## config.mk

```make
export PLATFORM = ihp-sg13g2
export DESIGN_NAME = read_interface
export DESIGN_NICKNAME = d
export VERILOG_FILES = /design/src/rtl/fifo_pkg.sv /design/src/rtl/read_pointer.sv /design/src/rtl/read_interface.sv
export SDC_FILE = /design/constraint.sdc
export NUM_CORES = 1
export LEC_CHECK = 0
export BUFFER_PORTS_ARGS = -buffer_cell sg13g2_buf_2
export CORE_AREA = 20 20 88 125
export DETAILED_ROUTE_END_ITERATION = 16
export DIE_AREA = 0 0 108 145
export PLACE_DENSITY = 0.8
export SETUP_SLACK_MARGIN = 0.2
export SLEW_MARGIN = 20
export SYNTH_ARGS = -nofsm -noshare
export SYNTH_HDL_FRONTEND = slang
export SYNTH_SLANG_ARGS = --single-unit
```

## constraint.sdc

```tcl
create_clock -name clk -period 1.5 [get_ports clk]
set_input_delay 0.3 -clock clk [delete_from_list [all_inputs] [get_ports clk]]
set_output_delay 0.3 -clock clk [all_outputs]
set_load 0.01 [all_outputs]
```

## src/rtl/fifo_pkg.sv

```systemverilog
// Shared FIFO definitions used by both the write and read sides of the dual-port memory.
package fifo_pkg;

   localparam int unsigned DEFAULT_DATA_WIDTH = 8;
   localparam int unsigned DEFAULT_ADDR_WIDTH = 10;
   localparam int unsigned DEPTH              = 2 ** DEFAULT_ADDR_WIDTH;
   localparam int unsigned OUTBUF_DEPTH       = 2;

   // Pointer carries one extra wrap bit above the memory index.
   typedef logic [DEFAULT_ADDR_WIDTH:0] ptr_t;

endpackage

```

## src/rtl/read_pointer.sv

```systemverilog
// Read pointer counter: increment per issued read, synchronous load for flush.
module read_pointer #(
   parameter int unsigned WIDTH = 11
) (
   input  logic             clk,
   input  logic             rst,
   input  logic             inc,
   input  logic             load,
   input  logic [WIDTH-1:0] load_value,
   output logic [WIDTH-1:0] ptr
);

   logic [WIDTH-1:0] ptr_q;
   logic [WIDTH-1:0] ptr_d;

   // Load wins over increment so a flush never advances past the write pointer.
   always_comb begin
      ptr_d = ptr_q;
      if (load) begin
         ptr_d = load_value;
      end else if (inc) begin
         ptr_d = ptr_q + {{(WIDTH-1){1'b0}}, 1'b1};
      end
   end

   always_ff @(posedge clk or posedge rst) begin
      if (rst) begin
         ptr_q <= '0;
      end else begin
         ptr_q <= ptr_d;
      end
   end

   assign ptr = ptr_q;

endmodule

```

## src/rtl/read_interface.sv

```systemverilog
// FIFO read side: owns the read pointer, issues 1-cycle-latency memory reads and presents
// data through a 2-entry first-word-fall-through output buffer.
module read_interface
   import fifo_pkg::*;
#(
   parameter int unsigned DATA_WIDTH = DEFAULT_DATA_WIDTH,
   parameter int unsigned ADDR_WIDTH = DEFAULT_ADDR_WIDTH
) (
   input  logic                  clk,
   input  logic                  rst,
   input  logic [ADDR_WIDTH:0]   write_addr,
   output logic                  mem_read_en,
   output logic [ADDR_WIDTH:0]   read_addr,
   input  logic [DATA_WIDTH-1:0] mem_read_data,
   input  logic                  flush,
   input  logic                  read_ready,
   output logic                  read_valid,
   output logic [DATA_WIDTH-1:0] read_data,
   output logic                  empty
);

   logic [ADDR_WIDTH:0]   read_ptr;
   logic                  inflight_q;
   logic [1:0]            count_q;
   logic [1:0]            count_d;
   logic                  head_q;
   logic                  tail_q;
   logic [DATA_WIDTH-1:0] entry_q [OUTBUF_DEPTH];
   logic                  pop;
   logic                  write_in;
   logic [2:0]            occupancy;

   assign empty      = (read_ptr == write_addr);
   assign read_valid = (count_q != 2'd0);
   assign read_data  = entry_q[head_q];
   assign read_addr  = read_ptr;
   assign pop        = read_valid && read_ready;

   // Buffered plus in-flight words after this cycle's pop; a slot must be free to issue.
   assign occupancy   = {1'b0, count_q} + {2'b00, inflight_q} - {2'b00, pop};
   assign mem_read_en = !rst && !empty && !flush && (occupancy < 3'(OUTBUF_DEPTH));

   // Data returning during a flush belongs to the discarded stream.
   assign write_in = inflight_q && !flush;

   read_pointer #(
      .WIDTH (ADDR_WIDTH + 1)
   ) u_read_pointer (
      .clk        (clk),
      .rst        (rst),
      .inc        (mem_read_en),
      .load       (flush),
      .load_value (write_addr),
      .ptr        (read_ptr)
   );

   always_comb begin
      count_d = count_q;
      if (flush) begin
         count_d = 2'd0;
      end else begin
         count_d = count_q + {1'b0, write_in} - {1'b0, pop};
      end
   end

   always_ff @(posedge clk or posedge rst) begin
      if (rst) begin
         inflight_q <= 1'b0;
         count_q    <= 2'd0;
         head_q     <= 1'b0;
         tail_q     <= 1'b0;
         for (int i = 0; i < OUTBUF_DEPTH; i++) begin
            entry_q[i] <= '0;
         end
      end else begin
         inflight_q <= mem_read_en;
         count_q    <= count_d;
         if (flush) begin
            head_q <= 1'b0;
            tail_q <= 1'b0;
         end else begin
            if (write_in) begin
               entry_q[tail_q] <= mem_read_data;
               tail_q          <= ~tail_q;
            end
            if (pop) begin
               head_q <= ~head_q;
            end
         end
      end
   end

endmodule
```

* Word level (Yosys, flattened, before mapping)
Index checks and enable logic that the tools add are counted.
** Storage, ports and cells
- Register bits after elaboration :: 32
- Input bits :: 23
- Output and inout bits :: 22
** Cells by class
- Add/sub/neg operators :: 5
- $lt $le $gt $ge :: 4
- Equal/unequal tests :: 1
- Multiplexer cells :: 13
- Bitwise gates (word level) :: 5
- Reductions and logical operators :: 14
** Operator list (count)
- 2-to-1 mux 8 bit :: 4
- 2-to-1 mux 11 bit :: 2
- bitwise mux 16 bit :: 1
- adder 11 x 1 -> 11 bit (second input constant) :: 1
- equality test 11 bit :: 1
- demux 8 bit (select 1 bit) :: 1
- nonzero test 2 bit :: 4
- logical AND 1 bit :: 6
- greater-or-equal comparator 2 bit (second input constant) :: 2
- 2-to-1 mux 1 bit :: 4
- inverter 1 -> 2 bit :: 2
- adder 2 x 1 -> 3 bit :: 1
- logical NOT 1 bit :: 3
- less-than comparator 3 x 2 -> 1 bit (second input constant) :: 1
- inverter 1 bit :: 3
- subtractor 3 x 1 -> 3 bit :: 1
- adder 2 x 1 -> 2 bit :: 1
- less-than comparator 2 x 1 -> 1 bit (second input constant) :: 1
- 2-to-1 mux 2 bit :: 1
- AND reduction 2 bit :: 1
- subtractor 2 x 1 -> 2 bit :: 1

* Longest topological paths before layout
Gate-level depths: netlist of run 1.
- Word-level depth :: 7
- Gate-level depth with buffers :: 8
- Mapped depth without buffers :: 6

* Cells and area by module
From an unflattened synthesis of run 1, not the netlist that was laid out.
** Second synthesis, totals
- Cells, all modules :: 146
- Area, all modules :: 2973.8 um^2
** Modules (own cells, without submodules)
- read_interface :: times used 1, cells each 84, area an instance 1908.7 um^2, seq. area each 1028.8 um^2
- read_pointer :: times used 1, cells each 62, area an instance 1065.1 um^2, seq. area each 538.9 um^2

* Worst setup path before layout of run 1
No wires, ideal clock.
- Kind :: input to output
- From :: input rst
- To :: output mem_read_en
- Data arrival time :: 1.225 ns
- Required time :: 1.200 ns
- Slack :: -0.025 ns
- Stages :: 3
- Path through :: inv_1 -> o21ai_1 -> nor3_1
** Between the ends
- Cells in the longest elaborated chain, start to end :: 4
** Ends and longest elaborated chain
- start: declaration :: line read_interface.sv:10 : input logic rst,
- logical NOT 1 bit (no source line)
- logical AND 1 bit (3 in series) :: line read_interface.sv:41 : assign mem_read_en = !rst && !empty && !flush && (occupancy < 3'(OUTBUF_DEPTH));
- end: declaration :: line read_interface.sv:12 : output logic mem_read_en,
No other way between the ends.

* Final worst setup path of run 1
- From :: register u_read_pointer.ptr_q[6] (netlist: u_read_pointer.ptr[6])
- To :: output mem_read_en
** Between the ends
- Cells in the longest elaborated chain, start to end :: 5
** Ends and longest elaborated chain
- start: declaration :: line read_pointer.sv:13 : logic [WIDTH-1:0] ptr_q;
- start signal: assignment :: line read_pointer.sv:30 : ptr_q <= ptr_d;
- equality test 11 bit :: line read_interface.sv:33 : assign empty = (read_ptr == write_addr);
- logical NOT 1 bit :: line read_interface.sv:41
- logical AND 1 bit (3 in series) :: line read_interface.sv:41
No other way between the ends.

==> results list, run 1 <==
- Status: finished, final reports clean
* Vias after detailed routing: 1540
* Nets: 278
- Wire segments on Metal3 add up to 2760 um in the final route.
* Routed via count divided by cell count: 6.09
- Gr ovfl total: 0
- Synth area leaders: sg13g2_dfrbpq_1, sg13g2_mux2_1, sg13g2_xor2_1, sg13g2_nand3_1, sg13g2_o21ai_1
- STA classifies the critical path startpoint as a register.
* Drt wl/cell: 26.5 um
- Fmax: 0.740 GHz
- In the synthesized netlist the dominant register cell turns out to be sg13g2_dfrbpq_1.
* Power per cell area: 569 nW/um2
- The max-slew violation count came to 0.
- Post-Place Setup Slack: 0.124 ns
- CP Data Required Time: 1.20 ns
- Stage delay of the slowest cell on the critical path: 0.21 ns
- Detailed routing placed a total of 142 um of wire on Metal4.
* Leakage: 0.201 uW
* Sw Share: 0.199
- The worst hold path begins at flush.
- DRC errors left: 0
* Count of H-tree levels built during CTS: 3
- Tcrit/Tclk final: 0.901
* Max-fanout violation count: 0
- Buffer cell driving the clock tree root: sg13g2_buf_4
- The synthesized netlist occupies a cell area of 3280 um2.
* Ratio of cells with drive above 1 in the final layout: 0.308
* Post-layout minimum cycle time: 1.35 ns
- Area of the die: 15700 um2
- TritonCTS clock tree: done
* First-pass GRT wire length: 10300 um
- Synthesis inferred 32 register bits.
* Worst hold-check path type: input pin to register
* Internal: 1810 uW
- Part of the total power dissipated in combinational logic: 0.187
- The number of buffers and inverters on the critical path is 2.
- Across the VDD grid, the largest voltage drop is 4280 uV.
* Type of destination of the critical path: primary output
- Final hold vios: 0
* Slew at the pin closest to its max-slew limit: 0.538 ns
* Switching component of the power: 451 uW
- Of the post-synthesis cell area, the dominant cell type holds 0.478.
- Hold-fix buffer count after cts: 0
* Synth-to-Final Area Change: 21.3%
- Number of antenna violations at the first check in global routing: 0
- Instance count of the mapped netlist: 183
- The startpoint identified for the worst register-to-register timing path is u_read_pointer.ptr[6].
* Total track usage: 0.0599
* Critical-path cell with the highest stage delay: sg13g2_dfrbpq_2
* Site Rows: 27
* Final Instance Area: 3980 um2
- In this run the tool buffered the top-level ports with 44 buffer cells.
- The HPWL after detailed placement is 5120 um.
- For this block, wires on Metal2 add up to 3800 um.
- Pre-Repair DR Iteration Count: 4
* Chip width: 108 um
- Flop pwr share: 0.634
- Most frequent cell on the critical path: sg13g2_nor3_2
- Vias in the first global route: 1568
* Clock share of power: 0.179
- During tapcell insertion the tool placed 0 well taps.
* Fraction of the yosys area taken by sequential cells: 0.478
- Crit-path cells: xor2_1 -> nor3_2 -> nand3_1 -> inv_4 -> nor3_2 -> buf_2
* Most common cell after layout, fill and taps aside: sg13g2_buf_2
- Dividing the synthesized area by the synthesized cell count gives 17.9 um2.
- Latest clock arrival within the worst-skew pair: 0.22 ns
* Initial Utilization: 0.475
* Sum of routed wire length over all layers: 6700 um
* CTS max path bufs: 2
- Num ports: 45
- Standard cell area after detailed placement: 3710 um2
* Clock slew at reported path FFs: 0.04 ns
- Final setup margin: 0.149 ns
- Total CTS buffers: 9
* Max_cap viols: 0
- Setup violation total in the final timing report: 0
- The number of nets handed over by synthesis was 206.
* Maximum number of pins on one net before global-route repair: 9
* Synth unique cells: 30
* Number of sinks driven by the clock tree: 32
- The die is 145 um tall.
* Arrival @ worst endpoint: 1.05 ns
- Across the routed clock network, the largest skew measured is 0.00866 ns.
- Along the worst path, the maximum fanout reaches 5.
- The setup path with the least slack is of type register to primary output.
- The first routing iteration left 36 violations.
- The core region is 6910 um2.
* Setup repair after global routing missed its margin: true
- Worst setup startpoint: u_read_pointer.ptr[6]
* Count of inserted antenna diode cells: 0
- Gpl congestion: 0.518
- Remaining number of nets flagged by the antenna check after routing: 0
- Number of warnings printed during yosys synthesis: 1
- In this run the tightest slew margin relative to its limit is 0.785.
- In the final timing run, aggregate negative setup slack is 0 ns.
- CP delay by family, top: simple AND/OR/NAND/NOR gates
* Highest-count cells in the layout ignoring fill and taps: sg13g2_buf_2, sg13g2_mux2_1, sg13g2_dfrbpq_1, sg13g2_buf_1, sg13g2_nand3_1
- Of all cell types, the one taking the most synthesized area is sg13g2_dfrbpq_1.
==> cells in the mapped netlist, types with 4 or more instances <==
library cell / n
sg13g2_xor2_1: 12
sg13g2_buf_1: 6
sg13g2_mux2_1: 24
sg13g2_a22oi_1: 8
sg13g2_nand2_1: 7
sg13g2_nor2b_1: 9
sg13g2_nand3_1: 19
sg13g2_nor2_1: 9
sg13g2_inv_1: 5
sg13g2_dfrbpq_1: 32
sg13g2_nor3_1: 7
sg13g2_o21ai_1: 13
sg13g2_nor4_1: 4
==> worst register-to-register path, stage by stage, from the launching register on <==
cell             delay [ns]
sg13g2_dfrbpq_2        0.21
sg13g2_xor2_1          0.13
sg13g2_nor3_2          0.12
sg13g2_nand3_1         0.18
sg13g2_inv_4           0.06
sg13g2_buf_1           0.08
sg13g2_buf_1           0.16
sg13g2_nor4_1          0.08
sg13g2_nand3b_1        0.10
==> cell families (layout without fill, tap and decap cells) <==
kind of cell	Yosys count	count (layout)	share of synthesized area
compound gates	27	27	0.0829
xor+xnor	14	14	0.0620
buf+inv	14	84	0.0365
flops	32	32	0.478
mux	24	24	0.133
simple gates	72	72	0.208
==> area by class of cell <==
| type | count | area, um2 |
|---|---|---|
| fill | 395 | 2930 |
| multi-input combinational | 137 | 1630 |
| sequential | 32 | 1590 |
| timing repair buffer | 69 | 593 |
| clock buffer | 9 | 131 |
| inverter | 6 | 39.9 |
==> layer usage <==
layer	GRT usage	part of all wire	vias to the layer above
Metal5	0	0	-
Metal4	0	0.021	0
Metal3	0.0882	0.41	32
Metal2	0.162	0.57	687
Metal1	-	-	821
==> per-stage QoR <==
stage	std cells	total power, uW	hold WS (ns)	utilization
6_report	253	2260	0.252	0.576
5_1_grt	253	2350	0.251	0.576
3_5_place_dp	234	1840	0.311	0.537
2_1_floorplan	183	1670	0.299	-
4_1_cts	250	2270	0.253	0.570
3_3_place_gp	234	1830	0.308	0.537
==> final timing paths <==
| kind | to | slack, ns | depth (start not counted) |
|---|---|---|---|
| worst max-delay path | mem_read_en | 0.15 | 6 |
| worst min-delay path | tail_q | 0.25 | 2 |
| worst max register to register | u_read_pointer.ptr[10] | 0.26 | 8 |
| worst min register to register | entry_q[11] | 0.32 | 1 |
| max in group asynchronous | entry_q[4] | 0.55 | 5 |
| min in group asynchronous | tail_q | 0.49 | 3 |
==> power groups by stage <==
stage / Combinational [uW] / Sequential, uW / Clock (uW)
after floorplan: 241 / 1430 / 0
after global placement: 385 / 1440 / 0
after detailed placement: 392 / 1450 / 0
after CTS: 423 / 1440 / 413
after global routing: 467 / 1450 / 440
final: 423 / 1440 / 406
==> what timing repair did <==
action | 4_1_cts | 5_1_grt
endpoints found under the setup margin | 2 | 8
pin swaps | 7 | 4
resized for setup | 12 | 4
setup buffers | 7 | 3
==> state kept, by name (all words and copies together), names as in the netlist <==
name / flops
entry_q: 16
u_read_pointer.ptr: 11
count_q: 2
head_q: 1
inflight_q: 1
tail_q: 1
No activity file was read; power rests on OpenSTA's default activity.
==> inputs of run 2 (changes only) <==
- CELL_PAD_IN_SITES_DETAIL_PLACEMENT: default -> 1
- CELL_PAD_IN_SITES_GLOBAL_PLACEMENT: default -> 2
- CORE_AREA: 20 20 88 125 -> 20 20 103 147
- CTS_BUF_LIST: default -> sg13g2_buf_4
- DIE_AREA: 0 0 108 145 -> 0 0 123 167
- PLACE_DENSITY: 0.8 -> 0.81
==> run 2 against run 1 <==
Effect of this change:
- fmax fell by 1.6%
- die area rose by 31%
- critical endpoint unchanged
- core utilization fell by 17 points
- register-to-register slack improved by 0.05 ns
- non-clock buffer count rose by 3
- count of clock-buffer cells in the layout did not move
- clock skew fell by 0.0039 ns
- global-route usage fell by 0.98 points
- combinational power barely moved
- wire length rose by 7.3%
- power rose by 0.52%
- via count rose by 2.3%
==> results list, run 2 (synthesis gave the netlist of run 1 again) <==
* Internal: 1810 uW
- The clock passes through at most 2 buffers.
- Together, buffers and inverters on the worst path number 2.
- Setup violations remaining at the end of the flow were counted as 0.
* Chip width: 123 um
- Count of inserted antenna diode cells: 0
* Ratio of cells with drive above 1 in the final layout: 0.309
* Buffer cell driving the clock tree root: sg13g2_buf_4
- The routed layout has 1576 vias.
* Gpl congestion: 0.519
- Routed via count divided by cell count: 6.16
* Drt wl/cell: 28.1 um
- Setup slack on the critical path of the routed design comes to 0.127 ns.
* Maximum number of pins on one net before global-route repair: 9
- Sw Share: 0.203
- Vias in the first global route: 1639
- Flip-flop count of the largest register, all copies and words added: 16
- Max Fanout on Critical Path: 4
* Number of sinks driven by the clock tree: 32
* Type of destination of the critical path: primary output
* Tcrit/Tclk final: 0.916
* Critical-path cell with the highest stage delay: sg13g2_dfrbpq_2
- Switching component of the power: 462 uW
- Total power draw: 2280 uW
* Arrival @ worst endpoint: 1.07 ns
- TritonCTS clock tree: done
* Latest clock arrival within the worst-skew pair: 0.22 ns
* Core Box Area: 9990 um2
* Fmax: 0.728 GHz
* Total track usage: 0.0501
- Clock tree synthesis inserted a total of 9 buffers.
- Final hold vios: 0
- Leaving out fill and tap cells, the most frequent cell in the layout is sg13g2_buf_2.
- Worst hold-check path type: input pin to register
- For the worst setup path, the data required time is 1.20 ns.
* Area of the die: 20500 um2
* Class of the most critical setup path: register to primary output
- Power per cell area: 567 nW/um2
* Tap Cells: 0
* Initial Utilization: 0.328
- For this run, design rule violations remaining after detail routing come to 0.
- Post-Place Setup Slack: 0.0954 ns
- After clock tree synthesis, the clock-pin slew on the worst setup and hold paths is 0.04 ns.
- The critical path goes through xor2_1 -> nor4_2 -> nand3_1 -> inv_4 -> nor3_2 -> buf_2.
- The number of hold buffers added after CTS was 0.
* Die Y: 167 um
- The register with the most flip-flops in the final layout is entry_q.
* Highest-count cells in the layout ignoring fill and taps: sg13g2_buf_2, sg13g2_mux2_1, sg13g2_buf_1, sg13g2_dfrbpq_1, sg13g2_nand3_1
- Max-cap violations in this run came to 0.
- Excluding fillers, the count of instances in the completed layout stands at 256.
- Num ports: 45
- Pre-Repair DR Iteration Count: 4
- Slew Limit Fails: 0
* First-pass GRT wire length: 11200 um
- The cell family contributing the most delay on the critical path is simple AND/OR/NAND/NOR gates.
- Placed cells: 236
- The number of max-fanout violations in the final report is 0.
- Port-buffer cells: 44
* Startpoint types: register
- For the final routed database, the setup TNS stands at 0 ns.
- The share of total power dissipated in the clock network is 0.183.
- The worst-case IR drop observed on VDD is 1840 uV.
* Sum of routed wire length over all layers: 7190 um
- Number of antenna violations at the first check in global routing: 0
* Slew margin rel.: 0.799
* Post-layout minimum cycle time: 1.37 ns
- For this run, the share of the core covered by cells in the final layout is 0.402.
* Nets: 281
* Post-detail-place hpwl: 5590 um
- Final Skew: 0.00477 ns
- Setup repair after global routing could not meet its margin everywhere.
- Row generation in the floorplan step produced 32 rows.
- The share of total power dissipated in sequential elements is 0.631.
* Remaining number of nets flagged by the antenna check after routing: 0
* Count of H-tree levels built during CTS: 3
- Part of the total power dissipated in combinational logic: 0.185
- Leakage: 0.370 uW
- Status: finished, final reports clean
* Gr ovfl total: 0
- From synthesis to final layout, the design area changed by 22.3%.
- Slew at the pin closest to its max-slew limit: 0.503 ns
* 1st-iter DRT viols: 68
* Stage delay of the slowest cell on the critical path: 0.20 ns
-- run 2: cell types whose count changed in the layout (fill, tap and decap cells not counted), sizes merged --
cell,delta
buf,+3
-- run 2: worst paths after layout --
| path | endpoint | slack, ns | cells after the start | from |
|---|---|---|---|---|
| hold / removal | head_q | 0.27 | 2 | flush |
| max in group asynchronous | entry_q[3] | 0.49 | 5 | rst |
| setup reg to reg | u_read_pointer.ptr[8] | 0.31 | 8 | u_read_pointer.ptr[7] |
| min in group asynchronous | entry_q[9] | 0.49 | 3 | rst |
| hold reg to reg | entry_q[14] | 0.32 | 1 | entry_q[14] |
| setup / recovery | mem_read_en | 0.13 | 6 | u_read_pointer.ptr[7] |
-- run 2: routing by layer --
layer / vias to the layer above / global-route usage / routed length, um / share of wire
Metal2: 730 / 0.132 / 4020 / 0.56
Metal5: - / 0 / 0 / 0
Metal4: 0 / 0 / 54 / 0.0075
Metal3: 18 / 0.0758 / 3120 / 0.43
Metal1: 828 / - / - / -
-- run 2: layout make-up --
cell class | count | area (um2)
clock buffers | 9 | 131
fillers | 719 | 5970
inverters | 6 | 39.9
multi-input cells | 137 | 1640
flip-flops and latches | 32 | 1590
repair buffers | 72 | 617
-- run 2: repair_timing --
| item | 4_1_cts | 5_1_grt |
|---|---|---|
| setup buffers | 4 | 7 |
| gates cloned | 0 | 0 |
| gates resized for setup | 8 | 10 |
| endpoints found under the setup margin | 5 | 13 |
| pin swaps | 5 | 7 |
-- run 2: metrics by stage --
step / hold WS (ns) / cell area, um2
floorplan: 0.299 / 3280
global placement: 0.308 / 3720
detailed placement: 0.310 / 3720
CTS: 0.261 / 3920
global route: 0.243 / 4010
finish: 0.266 / 4010
-- run 2: worst reg2reg max path, delay by kind of cell, from the launching register on --
| family | cells | stage delay (ns) |
|---|---|---|
| compound gates | 1 | 0.07 |
| simple gates | 3 | 0.37 |
| xor+xnor | 1 | 0.12 |
| buf+inv | 3 | 0.30 |
| flops | 1 | 0.20 |
-- run 2: power groups by stage --
| stage | Sequential, uW | Clock, uW | Combinational, uW |
|---|---|---|---|
| finish | 1440 | 417 | 422 |
| CTS | 1440 | 423 | 411 |
| floorplan | 1430 | 0 | 241 |
| detailed placement | 1450 | 0 | 396 |
| global route | 1450 | 457 | 468 |
| global placement | 1440 | 0 | 393 |
==> inputs of run 3 (changes only) <==
- CORE_AREA: 20 20 103 147 -> 20 20 97 156
- DIE_AREA: 0 0 123 167 -> 0 0 117 176
==> run 3 against run 2 <==
Effect of this change:
- non-clock buffer count is 2 higher
- clock power hardly changed
- combinational power is 1% higher
- register-to-register slack worse by 0.02 ns
- critical path type unchanged
- critical endpoint unchanged
- largest power group unchanged
- highest routed layer unchanged
==> results list, run 3 (synthesis gave the netlist of run 1 again) <==
- The design draws 2280 uW.
* Minimum hold slack: 0.251 ns
* Worst hold-check path type: input pin to register
- The run finished with clean final reports.
* Final Skew: 0.00413 ns
- Most common cell after layout, fill and taps aside: sg13g2_buf_2
- The worst setup path is of the register to primary output kind.
- The tool flagged a number of max-cap violations equal to 0.
- In the global route stage, overall resource usage came out at 0.0524.
- Tap Cells: 0
* Buffer cell driving the clock tree root: sg13g2_buf_4
* Vias after detailed routing: 1556
- Vias in the first global route: 1691
- Worst IR drop on VDD: 2020 uV
* Setup repair after global routing missed its margin: true
- The HPWL after detailed placement is 5690 um.
- Arrival @ worst endpoint: 1.11 ns
- TritonCTS built the clock tree.
* Fmax: 0.708 GHz
- The floorplan step set the die height to 176 um.
- Gr ovfl total: 0
* Flip-flop count of the largest register, all copies and words added: 16
- Drt wl/cell: 28.5 um
- Number of antenna violations at the first check in global routing: 0
* Layout fillers: 724
- The max-slew violation count was 0.
- Final Instance Area: 4010 um2
- Non-filler cells, final: 258
* Count of H-tree levels built during CTS: 3
- The number of max-fanout violations in the final report came to 0.
* Total CTS buffers: 9
- The later pin in the worst-skew pair is clocked with a latency of 0.22 ns.
- After detailed routing, the wire length on Metal2 is 4360 um.
* Synth-to-Final Area Change: 22.3%
- Startpoint types: register
* Reg with most FFs: entry_q
- Standard cell area after detailed placement: 3720 um2
- Hold path depth: 2
- Type of destination of the critical path: primary output
- Tcrit/Tclk final: 0.942
* DRC errors left: 0
- Entering global routing, the biggest net connects 9 pins.
* Num ports: 45
* First-pass GRT wire length: 11600 um
- In this run the static leakage power is 0.383 uW.
- The longest clock path from root to sink contains 2 buffers.
* CP Data Required Time: 1.20 ns
* Routed wl Metal3: 2920 um
* Worst reg-to-reg setup slack: 0.29 ns
* Slew at the pin closest to its max-slew limit: 0.507 ns
- The worst register-to-register path ends at u_read_pointer.ptr[8].
- Pre-Repair DR Iteration Count: 3
* Worst hold path endpoint: head_q
- Ratio of cells with drive above 1 in the final layout: 0.295
* Slew margin rel.: 0.798
- Power spread over the standard cell area amounts to 567 nW/um2.
* Metal4 wire len: 61 um
* Number of sinks driven by the clock tree: 32
- The initialized floorplan defines 35 standard-cell rows.
- 1st-iter DRT viols: 72
- Clock slew at reported path FFs: 0.04 ns
- The routed design has 7340 um of wire.
- Final hold vios: 0
- The die is 117 um wide.
* Core Box Area: 10200 um2
- Setup TNS after final layout: 0 ns
- Post-layout minimum cycle time: 1.41 ns
- Setup violation total in the final timing report: 0
- Along the worst path, the maximum fanout reaches 4.
- The congestion estimate from routability-driven global placement came to 0.503.
- Remaining number of nets flagged by the antenna check after routing: 0
- Highest-count cells in the layout ignoring fill and taps: sg13g2_buf_2, sg13g2_buf_1, sg13g2_mux2_1, sg13g2_dfrbpq_1, sg13g2_nand3_1
* Placed cells: 236
* Count of inserted antenna diode cells: 0
* Initial Utilization: 0.323
* Worst hold path startpoint: flush
* Routed via count divided by cell count: 6.03
* Number of cell instances on the worst register-to-register path: 8
- Port-buffer cells: 44
* Nets: 283
- Area of the die: 20600 um2
* Worst reg2reg path startpoint: u_read_pointer.ptr[5]
-- run 3: layout make-up --
| type | instances | area (um2) | share of cell area |
|---|---|---|---|
| inverters | 6 | 39.9 | 0.00995 |
| multi-input cells | 137 | 1620 | 0.404 |
| repair buffers | 74 | 633 | 0.158 |
| clock buffers | 9 | 131 | 0.0325 |
| flip-flops and latches | 32 | 1590 | 0.396 |
-- run 3: timing repair --
action | 4_1_cts | 5_1_grt
setup buffers | 9 | 4
setup endpoints to repair | 4 | 6
resized for setup | 13 | 3
hold buffers | 0 | 0
pin swaps | 6 | 5
-- run 3: per-stage QoR --
step                      setup WS (ns)  utilization
final                            0.0876        0.395
after global routing            -0.0128        0.395
after CTS                        0.0746        0.391
after detailed placement         0.0362        0.367
after global placement           0.0334        0.367
after floorplan                   0.277            -
-- run 3: metal layers --
metal	global-route usage	share of wire	vias up
Metal2	0.147	0.59	712
Metal4	0	0.0083	0
Metal5	0	0	-
Metal1	-	-	833
Metal3	0.0729	0.40	11
-- run 3: worst max path at each step --
stage,from,to,slack (ns),depth (start not counted)
6_report,u_read_pointer.ptr[5],mem_read_en,0.09,7
5_1_grt,u_read_pointer.ptr[5],mem_read_en,-0.01,7
4_1_cts,u_read_pointer.ptr[4],mem_read_en,0.07,7
3_5_place_dp,write_addr[5],empty,0.04,7
3_3_place_gp,write_addr[5],empty,0.03,7
2_1_floorplan,write_addr[8],mem_read_en,0.28,7
-- run 3: critical path, stage by stage, from the launching register on --
cell and delay, ns:
sg13g2_dfrbpq_2 0.19, sg13g2_xor2_1 0.12, sg13g2_nor4_2 0.16, sg13g2_nand3_1 0.17, sg13g2_inv_4 0.06, sg13g2_nor3_2 0.04, sg13g2_buf_1 0.07, sg13g2_buf_2 0.08
-- run 3: power by group --
| group | total [uW] | internal (uW) | switching [uW] |
|---|---|---|---|
| logic | 427 | 232 | 195 |
| registers | 1430 | 1360 | 65.7 |
| clock network | 420 | 219 | 200 |
| total | 2280 | 1810 | 461 |
